File: config.mk
export PLATFORM = ihp-sg13g2
export DESIGN_NAME = downcounter
export DESIGN_NICKNAME = d
export VERILOG_FILES = /design/src/rtl/downcounter.sv
export SDC_FILE = /design/constraint.sdc
export NUM_CORES = 1
export LEC_CHECK = 0
export BUFFER_PORTS_ARGS = -buffer_cell sg13g2_buf_2
export CAP_MARGIN = 20
export CORE_AREA = 20 20 83 86
export CTS_CLUSTER_DIAMETER = 100
export DETAILED_ROUTE_END_ITERATION = 12
export DIE_AREA = 0 0 103 106
export GPL_ROUTABILITY_DRIVEN = 0
export GPL_TIMING_DRIVEN = 0
export SYNTH_ARGS = -nofsm -noshare
export SYNTH_HDL_FRONTEND = slang
export SYNTH_SLANG_ARGS = --single-unit
File: constraint.sdc
create_clock -name clk -period 2.48 [get_ports clk]
set_input_delay 0 -clock clk [delete_from_list [all_inputs] [get_ports clk]]
set_output_delay 0 -clock clk [all_outputs]
set_load 0.01 [all_outputs]
File: src/rtl/downcounter.sv
// downcounter: loadable N-bit down counter / interval timer.
//
// A load captures a start value (also kept as the reload value) and, when
// non-zero, starts the count. Each enabled cycle in RUN decrements q. On the
// 1 -> 0 step a one-cycle tc pulse is produced. In auto-reload mode q goes
// back to the reload value and the counter stays in RUN. In one-shot mode q
// ends at 0 and the counter parks in DONE until the next load.
//
// Ports
//   clk        in   1  system clock, posedge
//   rst_n      in   1  asynchronous active-low reset
//   load       in   1  load request (highest priority)
//   load_val   in   N  start value captured on load
//   en         in   1  count enable, one decrement per enabled cycle in RUN
//   reload_en  in   1  1: auto-reload at terminal count, 0: one-shot
//   q          out  N  current count (registered)
//   busy       out  1  state is RUN (registered)
//   tc         out  1  terminal-count pulse, one cycle wide (registered)
//   done       out  1  state is DONE (registered)
module downcounter #(
  parameter int unsigned N = 4
) (
  input  logic         clk,
  input  logic         rst_n,
  input  logic         load,
  input  logic [N-1:0] load_val,
  input  logic         en,
  input  logic         reload_en,
  output logic [N-1:0] q,
  output logic         busy,
  output logic         tc,
  output logic         done
);

  typedef enum logic [1:0] {
    ST_IDLE = 2'd0,
    ST_RUN  = 2'd1,
    ST_DONE = 2'd2
  } state_e;

  localparam logic [N-1:0] ONE = N'(1);

  state_e       state_q, state_d;
  logic [N-1:0] cnt_q, cnt_d;
  logic [N-1:0] reload_q, reload_d;
  logic         tc_q, tc_d;
  logic         busy_q, busy_d;
  logic         done_q, done_d;

  // Next-state: load > en > hold. tc defaults low so it is a single-cycle
  // pulse unless the terminal condition repeats (reload value of 1).
  always_comb begin
    state_d  = state_q;
    cnt_d    = cnt_q;
    reload_d = reload_q;
    tc_d     = 1'b0;

    if (load) begin
      cnt_d    = load_val;
      reload_d = load_val;
      state_d  = (load_val != '0) ? ST_RUN : ST_IDLE;
    end else if (state_q == ST_RUN && en) begin
      if (cnt_q == ONE) begin
        tc_d = 1'b1;
        if (reload_en) begin
          cnt_d = reload_q;
        end else begin
          cnt_d   = '0;
          state_d = ST_DONE;
        end
      end else begin
        cnt_d = cnt_q - ONE;
      end
    end

    // Status flags are registered from the next state so they line up with q.
    busy_d = (state_d == ST_RUN);
    done_d = (state_d == ST_DONE);
  end

  always_ff @(posedge clk or negedge rst_n) begin
    if (!rst_n) begin
      state_q  <= ST_IDLE;
      cnt_q    <= '0;
      reload_q <= '0;
      tc_q     <= 1'b0;
      busy_q   <= 1'b0;
      done_q   <= 1'b0;
    end else begin
      state_q  <= state_d;
      cnt_q    <= cnt_d;
      reload_q <= reload_d;
      tc_q     <= tc_d;
      busy_q   <= busy_d;
      done_q   <= done_d;
    end
  end

  assign q    = cnt_q;
  assign busy = busy_q;
  assign tc   = tc_q;
  assign done = done_q;

endmodule
### Word level (Yosys, flattened, before mapping)

Cells that the tools add are included.

* bits in registers: 13
* latch bits: 0
* memory bits (writable): 0
* bits in read-only memories: 0
* input port bits: 9
* output and inout port bits: 7
* logic and storage cells: 26
* memories kept: 0

* add/sub/neg operators: 1
* multipliers: 0
* div/mod/pow operators: 0
* $lt $le $gt $ge: 0
* equality and inequality tests: 4
* shifts and indexed selects: 0
* multiplexer cells: 12
* bitwise operators: 0
* reduce and logical (&&, ||, !) cells: 3

Operator list (number)
* 4-bit two-way mux: 4
* 2-bit two-way mux: 4
* 2-bit by 1-bit equality test with 1-bit output, second input constant: 2
* 4-bit by 1-bit equality test with 1-bit output, second input constant: 1
* 1-bit two-way mux: 4
* 4-bit nonzero test: 1
* 4-bit by 1-bit subtractor with 4-bit output, second input constant: 1
* 2-bit equality test, second input constant: 1
* 2-bit nonzero test: 1
* 1-bit logical AND: 1

### Longest topological paths before layout

Gate-level depths: netlist of the first run.

* depth after elaboration: 5
* gate-level depth with buffers: 5
* mapped depth without buffers: 4

### Least setup slack after synthesis of the first run

OpenSTA, ideal clock, no wires.

* path type: reg2reg
* from: register cnt_q[0] (netlist: q[0])
* to: register cnt_q[0] (netlist: q[0])
* library setup time: 0.138 ns
* data arrival time: 0.712 ns
* data required time: 2.342 ns
* setup slack: 1.630 ns
* stages on the path, launching flop included: 5
* buffers on the path: 0
* period minus slack after synthesis: 0.850 ns
* cells stage by stage: dfrbpq_1 inv_1 or3_1 or2_1 a221oi_1

* longest elaborated chain between the ends: 4
* elaborated cells between the ends (all ways): 5
* those cells by class: add/sub (1); eq/ne (1); mux (3)

Ends and longest elaborated chain
* from (decl): line 44 `logic [N-1:0] cnt_q, cnt_d;`
* from (signal assigned): line 91 `cnt_q <= cnt_d;`
* 4-bit by 1-bit subtractor with 4-bit output / 4-bit by 1-bit equality test with 1-bit output (equally long branches): line 72, 63
* 4-bit two-way mux (*): line 63 `if (cnt_q == ONE) begin`
* 4-bit two-way mux (*): line 62 `end else if (state_q == ST_RUN && en) begin`
* 4-bit two-way mux (*): line 58 `if (load) begin`

Every way passes the cells marked *; elsewhere a longest branch is shown, timed or not. The select of a mux whose other input is x is not followed.
A chain may end at the register's enable or synchronous reset.

### Worst setup path in the final report of the first run

Same ends and word-level chain as after synthesis.

==> results.json, run 1 <==
{
  "r2r-end": "q[0]$_DFFE_PN0P_",
  "cp-start-kind": "flip-flop",
  "ant_nets": 0,
  "grt_antenna_before_repair": 0,
  "hpwl_um": 1720,
  "fin_crit_sh": 0.414,
  "cp.depth": 5,
  "pin_count": 16,
  "synth_top_area_frac": 0.546,
  "synth.avg_cell_area_um2": 16.7,
  "max-cap-violations": 0,
  "cpLargestDelayFamily": "simple AND/OR/NAND/NOR gates",
  "wire_per_inst_um": 23.7,
  "drc": 0,
  "cp-end-kind": "flip-flop",
  "clock_skew_ns": 0.00902,
  "syn-num-nets": 79,
  "grt_util_all_layers": 0.0310,
  "fmax_mhz": 974,
  "critical_path_peak_fanout": 8,
  "critPathBufInv": 2,
  "cts.clk_slew.worst_paths_ns": 0.08,
  "cts_resized": 0,
  "crit_path_top_delay_cell": "dfrbpq_1",
  "holdWs_ns": 0.00996,
  "dr.pass1.iters": 4,
  "crit_required_ns": 2.52,
  "drt_iter0_markers": 42,
  "yosysUniqueCellTypes": 20,
  "antennaDiodeCount": 0,
  "rr_worst_depth": 5,
  "wl_um": 2250,
  "hold_path_class": "input port to flip-flop",
  "power_density_mw_per_mm2": 305,
  "synth_cells": 70,
  "initial_core_util": 0.309,
  "die_w_um": 103,
  "dieHeight_um": 106,
  "drv_fanout": 0,
  "grt_max_degree": 9,
  "setup_viol": 0,
  "tns_ns": 0,
  "syn_to_final_growth_pct": 19.6,
  "synth_flop_cell": "dfrbpq_1",
  "fin_nets": 105,
  "std_cell_rows": 16,
  "cpPeakStageDelay_ns": 0.21,
  "clockBufferDepth": 2,
  "ys_top_cells_by_count": "dfrbpq_1, inv_1, nand2_1, o21ai_1",
  "reg2reg_slack_ns": 1.45,
  "synth.cell_area_mm2": 0.00117,
  "synth_area_leaders": "dfrbpq_1, o21ai_1, nand2_1, a21oi_1, nor3_1",
  "hold_viol_final": 0,
  "path_cells": "buf_1, inv_1, or3_1, or2_1, a221oi_1",
  "cts_tree": "built",
  "cts_made_buffers": 3,
  "nFillCells": 249,
  "dieArea_mm2": 0.0109,
  "tapCellCount": 0,
  "synth-seq-cells": 13,
  "grt_overflow": 0,
  "critical_path.endpoint": "q[0]$_DFFE_PN0P_",
  "synthMostInstantiatedCell": "dfrbpq_1",
  "rsz0062_at_grt": "no",
  "port_buffers": 14,
  "crit_type": "flip-flop to flip-flop",
  "cts_root_buffer": "buf_2",
  "irDropWorstVdd_uv": 1650,
  "viasPerCell": 5.79,
  "p_leak_nw": 154,
  "htreeDepth": 1,
  "min_period_ns": 1.03,
  "tightest_slew_ns": 0.246,
  "post-synth-top-area-cell": "dfrbpq_1",
  "seq_area_frac_synth": 0.546,
  "yosys_warnings": 1,
  "post_route_cells_drive_above_1_share": 0.200,
  "clock_latency_ns": 0.18,
  "startpoint": "q[0]$_DFFE_PN0P_",
  "max_slew_margin": 0.902,
  "rr_startpoint": "q[0]$_DFFE_PN0P_",
  "status": "complete, no violations",
  "grt_pass1_wl_um": 3600,
  "core_mm2": 0.00377,
  "arrival_ns": 1.07,
  "first_global_vias": 555,
  "cts.sinks": 13,
  "via_count": 550,
  "slew_viol_final": 0
}
through the flow:
| stage | cell area [um2] | utilization | instances | setup WS, ns | total power, mW |
|---|---|---|---|---|---|
| 4_1_cts | 1400 | 0.370 | 95 | 1.46 | 0.429 |
| 6_report | 1400 | 0.370 | 95 | 1.45 | 0.426 |
| 3_3_place_gp | 1290 | 0.343 | 84 | 1.56 | 0.357 |
| 2_1_floorplan | 1170 | - | 70 | 1.63 | 0.335 |
| 3_5_place_dp | 1330 | 0.352 | 89 | 1.49 | 0.360 |
| 5_1_grt | 1400 | 0.370 | 95 | 1.37 | 0.443 |
cell type report:
type / instances / area [um2] / share of cell area
Sequential cell: 13 / 637 / 0.456
Multi-Input combinational cell: 46 / 455 / 0.326
Timing Repair Buffer: 21 / 196 / 0.140
Inverter: 8 / 43.5 / 0.0312
Buffer: 3 / 30.8 / 0.0221
Clock buffer: 3 / 27.2 / 0.0195
Clock inverter: 1 / 5.44 / 0.00390
sequential cells by signal (all words and copies together) (netlist names):
name,flops
reload_q,4
busy,1
done,1
tc,1
q,4
state_q,2
repair_timing:
item                                   4_1_cts  5_1_grt
hold buffers                                 2        0
endpoints found under the hold margin        2        0
setup buffers                                0        0
worst min path at each step:
stage	startpoint	endpoint	slack [ns]	cells after the start
final	load_val[2]	q[2]$_DFFE_PN0P_	0.01	3
after detailed placement	load_val[3]	q[3]$_DFFE_PN0P_	0.20	3
after global routing	load_val[2]	q[2]$_DFFE_PN0P_	0.004	3
after floorplan	rst_n	busy$_DFF_PN0_	0.1	0
after CTS	load_val[2]	reload_q[2]$_DFFE_PN0P_	0.007	3
after global placement	load_val[3]	q[3]$_DFFE_PN0P_	0.20	3
cells by family after synthesis:
| logic type | count (synthesis) | synth area share |
|---|---|---|
| buffers and inverters | 11 | 0.0638 |
| DFF | 13 | 0.546 |
| AOI/OAI and AO/OA | 18 | 0.156 |
| muxes | 2 | 0.0311 |
| and+or+nand+nor | 26 | 0.204 |
worst register-to-register path, delay by kind of cell, from the launching register on:
| family | cells | stage delay, ns |
|---|---|---|
| compound gates | 1 | 0.12 |
| buf+inv | 2 | 0.23 |
| simple gates | 2 | 0.33 |
| flops | 1 | 0.21 |
where the power goes:
part           switching, mW  total [mW]  internal [mW]
Combinational         0.0283      0.0530         0.0246
Sequential           0.00778       0.303          0.295
Clock                 0.0441      0.0699         0.0256
cell usage in the layout (no fill, tap or decap), types with 2 or more instances in the layout:
| cell | instances |
|---|---|
| dfrbpq_1 | 13 |
| or2_1 | 2 |
| buf_1 | 6 |
| o21ai_1 | 8 |
| a221oi_1 | 2 |
| nand2_1 | 8 |
| or3_1 | 2 |
| dlygate4sd3_1 | 2 |
| buf_2 | 18 |
| a21o_1 | 2 |
| inv_1 | 9 |
| mux2_1 | 2 |
| nand2b_1 | 3 |
| a21oi_1 | 6 |
| nor3_1 | 6 |
layer usage:
layer	vias up	GRT usage	wire length (um)
Metal1	301	-	-
Metal2	247	0.0749	1150
Metal3	2	0.0523	1100
Metal4	0	0	5
Metal5	-	0	0
Note: power is estimated with default switching activity, not from simulation.
==> run 2, diff against run 1 <==
Settings changed: ABC_AREA set to 1.
Clock period 2.48 ns to 0.8 ns, I/O delays scaled along.
==> run 2 against run 1 <==
The flow now finishes with violations (setup timing). First-iteration DRC count grew 14%. Fmax grew 15%. Synthesized cell count grew 16%. Setup slack lost 1.5 ns. Via count grew 18%. Flip-flop and latch count is the same. Die area is the same. Sequential share of layout area shrank 3.5 points. Utilization grew 3.6 points. Critical path type unchanged. Cell area grew 9.8%.
==> results.json, run 2 <==
{
  "final_core_util": 0.406,
  "cts_made_buffers": 3,
  "dr.max_layer_used": "Metal4",
  "wl_metal2_um": 1270,
  "hold_viol_final": 0,
  "syn_to_final_growth_pct": 26.5,
  "cp-end-kind": "flip-flop",
  "std_cell_rows": 16,
  "ctsHoldBuffers": 0,
  "violations": "setup timing",
  "syn-num-nets": 90,
  "synth_cells": 81,
  "max-cap-violations": 0,
  "synth.avg_cell_area_um2": 14.9,
  "hpwl_um": 1750,
  "first_global_vias": 650,
  "critical_path_peak_fanout": 3,
  "grt_pass1_wl_um": 3720,
  "clock_latency_ns": 0.17,
  "max_slew_margin": 0.902,
  "wl_metal4_um": 110,
  "pin_count": 16,
  "fin_nets": 125,
  "cts_root_buffer": "buf_2",
  "ys_top_cells_by_count": "nand2_1, dfrbpq_1, inv_1, nor2_1, o21ai_1",
  "p_leak_nw": 146,
  "rsz0062_at_grt": "yes",
  "hold_path_class": "input port to flip-flop",
  "drc": 0,
  "synth_flop_cell": "dfrbpq_1",
  "port_buffers": 15,
  "status": "finished with violations",
  "internal-power_mw": 1.16,
  "cts_tree": "built",
  "dp.cells": 99,
  "via_count": 651,
  "sequentialPowerShare": 0.658,
  "cp-start-kind": "flip-flop",
  "final_common_cell": "buf_2",
  "initial_core_util": 0.321,
  "setup_viol": 7,
  "dr.pass1.iters": 4,
  "grt_overflow": 0,
  "slew_viol_final": 0,
  "viasPerCell": 5.66,
  "swShare": 0.218,
  "synthMostInstantiatedCell": "nand2_1",
  "synth-seq-cells": 13,
  "most-common-layout-cells": "buf_2, nand2_1, buf_1, inv_1, dfrbpq_1",
  "synth_area_leaders": "dfrbpq_1, nand2_1, inv_1, o21ai_1, nand3_1",
  "yosys_warnings": 1,
  "antennaDiodeCount": 0,
  "post_route_cells_drive_above_1_share": 0.339,
  "fmax_mhz": 1120,
  "combinationalPowerShare": 0.201,
  "p_sw_mw": 0.323,
  "fin_crit_sh": 1.12,
  "wl_um": 2400,
  "min_period_ns": 0.892,
  "core_mm2": 0.00377,
  "arrival_ns": 0.95,
  "die_w_um": 103,
  "dieArea_mm2": 0.0109,
  "drt_iter0_markers": 48,
  "wire_per_inst_um": 20.9,
  "ant_nets": 0,
  "finalNonFillerCells": 115,
  "synth.cell_area_mm2": 0.00121,
  "grt_util_all_layers": 0.0309,
  "grt_max_degree": 9,
  "drv_fanout": 0,
  "clock_power_share": 0.141,
  "cts.clk_slew.worst_paths_ns": 0.07,
  "crit_required_ns": 0.86,
  "tapCellCount": 0,
  "irDropWorstVdd_uv": 8290,
  "setup_ws_ns": -0.0921,
  "grt_antenna_before_repair": 0,
  "crit_type": "flip-flop to flip-flop",
  "power_density_mw_per_mm2": 968,
  "synth_top_area_frac": 0.526,
  "tightest_slew_ns": 0.244,
  "clockBufferDepth": 2,
  "post-synth-top-area-cell": "dfrbpq_1",
  "clock_skew_ns": 0.00245,
  "cts.sinks": 13,
  "yosysUniqueCellTypes": 20,
  "seq_area_frac_synth": 0.526,
  "wl_metal3_um": 1020,
  "htreeDepth": 1,
  "dieHeight_um": 106
}
run 2: changes by cell type after synthesis, moves of 2 or more:
cell,change
nand2_1,+9
a21oi_1,-2
a21o_1,-2
a221oi_1,-2
nand3_1,+6
or2_1,-2
or3_1,-2
inv_1,+4
nand2b_1,-2
nor3_1,-6
nor2_1,+6
run 2: through the flow:
step	hold WS [ns]	setup TNS (ns)	setup slack, ns	power [mW]	area [um2]
finish	0.0304	-0.407	-0.0921	1.48	1530
global route	0.0302	-0.834	-0.162	1.56	1530
CTS	0.0221	-0.165	-0.0732	1.46	1450
detailed placement	0.215	-0.314	-0.109	1.24	1380
global placement	0.205	-0.323	-0.0942	1.23	1350
floorplan	0.0970	0	0.0116	1.14	1220
run 2: final timing paths:
check / startpoint / end / slack, ns / cells past startpoint
worst max-delay path: state_q[1]$_DFF_PN0_ / done$_DFF_PN0_ / -0.09 / 7
worst min-delay path: load_val[1] / reload_q[1]$_DFFE_PN0P_ / 0.03 / 3
worst max register to register: state_q[1]$_DFF_PN0_ / done$_DFF_PN0_ / -0.09 / 7
worst min register to register: reload_q[0]$_DFFE_PN0P_ / reload_q[0]$_DFFE_PN0P_ / 0.31 / 2
max in group asynchronous: rst_n / reload_q[1]$_DFFE_PN0P_ / 0.52 / 2
min in group asynchronous: rst_n / state_q[1]$_DFF_PN0_ / 0.17 / 2
run 2: layout make-up:
type                       instances  area (um2)
fill                             250        2240
sequential                        13         646
multi-input combinational         53         486
timing repair buffer              30         256
inverter                          14        87.1
clock buffer                       3        27.2
buffer                             1        23.6
clock inverter                     1        5.44
run 2: what timing repair did:
item                       4_1_cts  5_1_grt
pin swaps                        5        8
setup buffers                    4        8
setup endpoints to repair        8        8
resized for setup                6        6
cloned                           0        0
run 2: worst max-delay path, stage by stage, from the launching register on:
cell and delay, ns:
dfrbpq_2 0.21, inv_4 0.02, nand3_1 0.13, inv_1 0.06, nand3_1 0.14, buf_1 0.10
nand2_1 0.03, and2_1 0.09
run 2: layer usage:
layer | vias to the layer above | track usage
Metal4 | 0 | 0
Metal3 | 24 | 0.0454
Metal1 | 338 | -
Metal2 | 289 | 0.0841
Metal5 | - | 0
run 2: power by group through the flow:
stage | clock network, mW | logic [mW] | registers (mW)
floorplan | 0 | 0.134 | 1.00
global placement | 0 | 0.225 | 1.00
detailed placement | 0 | 0.233 | 1.00
CTS | 0.221 | 0.267 | 0.977
global route | 0.241 | 0.337 | 0.979
finish | 0.209 | 0.298 | 0.975
run 2: cells by family (layout without fill, tap and decap cells):
family          Yosys count  count (layout)  synth area share
simple gates             39              39             0.264
buf+inv                  15              49            0.0885
flops                    13              13             0.526
compound gates           12              12            0.0945
xor+xnor                  1               1            0.0120
mux                       1               1            0.0150
==> run 3, diff against run 2 <==
Settings changed: CAP_MARGIN 20 to not set, SETUP_SLACK_MARGIN set to 0.3.
==> run 3 against run 2 <==
The flow still finishes with violations (setup timing). Flip-flop and latch count stayed put. Cell area is 12% higher. Die area stayed put. Clock skew is 0.0014 ns lower. Count of clock-buffer cells in the layout stayed put. Sequential power hardly changed. Critical endpoint is now q[2]$_DFFE_PN0P_.
==> results.json, run 3 (synthesized netlist as in run 2, its figures left out) <==
{
  "drc": 0,
  "grt_antenna_before_repair": 0,
  "cts.clk_slew.worst_paths_ns": 0.08,
  "crit_type": "flip-flop to flip-flop",
  "htreeDepth": 1,
  "dr.pass1.iters": 4,
  "cts.sinks": 13,
  "rsz0062_at_grt": "yes",
  "syn_to_final_growth_pct": 41.5,
  "dp.cells": 99,
  "cts_root_buffer": "buf_2",
  "setup_viol": 9,
  "arrival_ns": 0.97,
  "via_count": 705,
  "port_buffers": 15,
  "hpwl_um": 1780,
  "cts_made_buffers": 3,
  "antennaDiodeCount": 0,
  "hold_path_class": "input port to flip-flop",
  "wl_um": 2730,
  "dieArea_mm2": 0.0109,
  "cts_tree": "built",
  "p_leak_nw": 140,
  "tapCellCount": 0,
  "status": "finished with violations",
  "wire_per_inst_um": 21.1,
  "fmax_mhz": 1120,
  "setup_ws_ns": -0.0928,
  "drt_iter0_markers": 34,
  "min_period_ns": 0.893,
  "viasPerCell": 5.47,
  "cp-end-kind": "flip-flop",
  "grt_pass1_wl_um": 4280,
  "core_mm2": 0.00377,
  "std_cell_rows": 16,
  "clock_latency_ns": 0.18,
  "final_common_cell": "buf_2",
  "clockBufferDepth": 2,
  "finalNonFillerCells": 129,
  "crit_required_ns": 0.87,
  "first_global_vias": 683,
  "irDropWorstVdd_uv": 8550,
  "max-cap-violations": 0,
  "ant_nets": 0,
  "grt_max_degree": 9,
  "post_route_cells_drive_above_1_share": 0.411,
  "hold_viol_final": 0,
  "pin_count": 16,
  "grt_util_all_layers": 0.0354,
  "grt_overflow": 0,
  "clock_skew_ns": 0.00105,
  "initial_core_util": 0.321,
  "fin_crit_sh": 1.12,
  "nFillCells": 233,
  "ctsHoldBuffers": 0,
  "cp-start-kind": "flip-flop",
  "tightest_slew_ns": 0.223,
  "post-place-ws_ns": -0.0979,
  "violations": "setup timing",
  "fin_nets": 139,
  "whs_path_depth": 3,
  "most-common-layout-cells": "buf_2, buf_1, nand2_1, inv_1, dfrbpq_1",
  "max_slew_margin": 0.911,
  "critical_path_peak_fanout": 2,
  "slew_viol_final": 0,
  "rr_worst_depth": 8,
  "drv_fanout": 0,
  "die_w_um": 103,
  "dieHeight_um": 106,
  "power_density_mw_per_mm2": 941
}
-- run 3: cell types whose count changed in the layout (fill, tap and decap cells not counted), sizes merged --
cell / previous run / this run
buf: 34 / 48
-- run 3: path summary, 6_finish.rpt --
kind                       slack (ns)               startpoint                      end
max                             -0.09     state_q[1]$_DFF_PN0_         q[2]$_DFFE_PN0P_
min                              0.02              load_val[1]  reload_q[1]$_DFFE_PN0P_
max reg2reg                     -0.09     state_q[1]$_DFF_PN0_         q[2]$_DFFE_PN0P_
min reg2reg                      0.31  reload_q[0]$_DFFE_PN0P_  reload_q[0]$_DFFE_PN0P_
max in group asynchronous        0.55                    rst_n  reload_q[0]$_DFFE_PN0P_
min in group asynchronous        0.15                    rst_n             tc$_DFF_PN0_
-- run 3: repair_timing --
action,in CTS,in global routing
setup buffers,20,6
pin swaps,7,7
setup endpoints to repair,12,13
gates resized for setup,7,17
-- run 3: stage by stage --
step | hold WS, ns | TNS [ns] | cell area, um2 | util | power [mW]
5_1_grt | 0.0176 | -1.15 | 1710 | 0.454 | 1.68
3_3_place_gp | 0.203 | -0.255 | 1360 | 0.361 | 1.23
2_1_floorplan | 0.0970 | 0 | 1220 | - | 1.14
6_report | 0.0171 | -0.548 | 1710 | 0.454 | 1.61
3_5_place_dp | 0.199 | -0.393 | 1380 | 0.366 | 1.24
4_1_cts | 0.00276 | -0.125 | 1580 | 0.420 | 1.51
-- run 3: worst max-delay path, stage by stage (launching register included) --
cell	delay (ns)
dfrbpq_2	0.21
inv_4	0.02
nand3_1	0.08
buf_2	0.10
buf_1	0.06
buf_1	0.06
buf_2	0.08
o21ai_1	0.10
nand2b_1	0.07
-- run 3: power breakdown --
group          total, mW  switching, mW  internal [mW]
Clock              0.219          0.139         0.0794
Combinational      0.416          0.208          0.209
Sequential         0.976         0.0275          0.949
-- run 3: metal layers --
layer   vias to the layer above  wire (um)  track usage
Metal5                        -          0            0
Metal4                        0         93      0.00138
Metal3                       23       1090       0.0504
Metal2                      318       1540       0.0970
Metal1                      364          -            -
-- run 3: final cells by class --
type / count / area, um2 / area share
Sequential cell: 13 / 646 / 0.377
Multi-Input combinational cell: 53 / 512 / 0.299
Timing Repair Buffer: 44 / 410 / 0.239
Inverter: 14 / 88.9 / 0.0519
Clock buffer: 3 / 27.2 / 0.0159
Buffer: 1 / 23.6 / 0.0138
Clock inverter: 1 / 5.44 / 0.00318
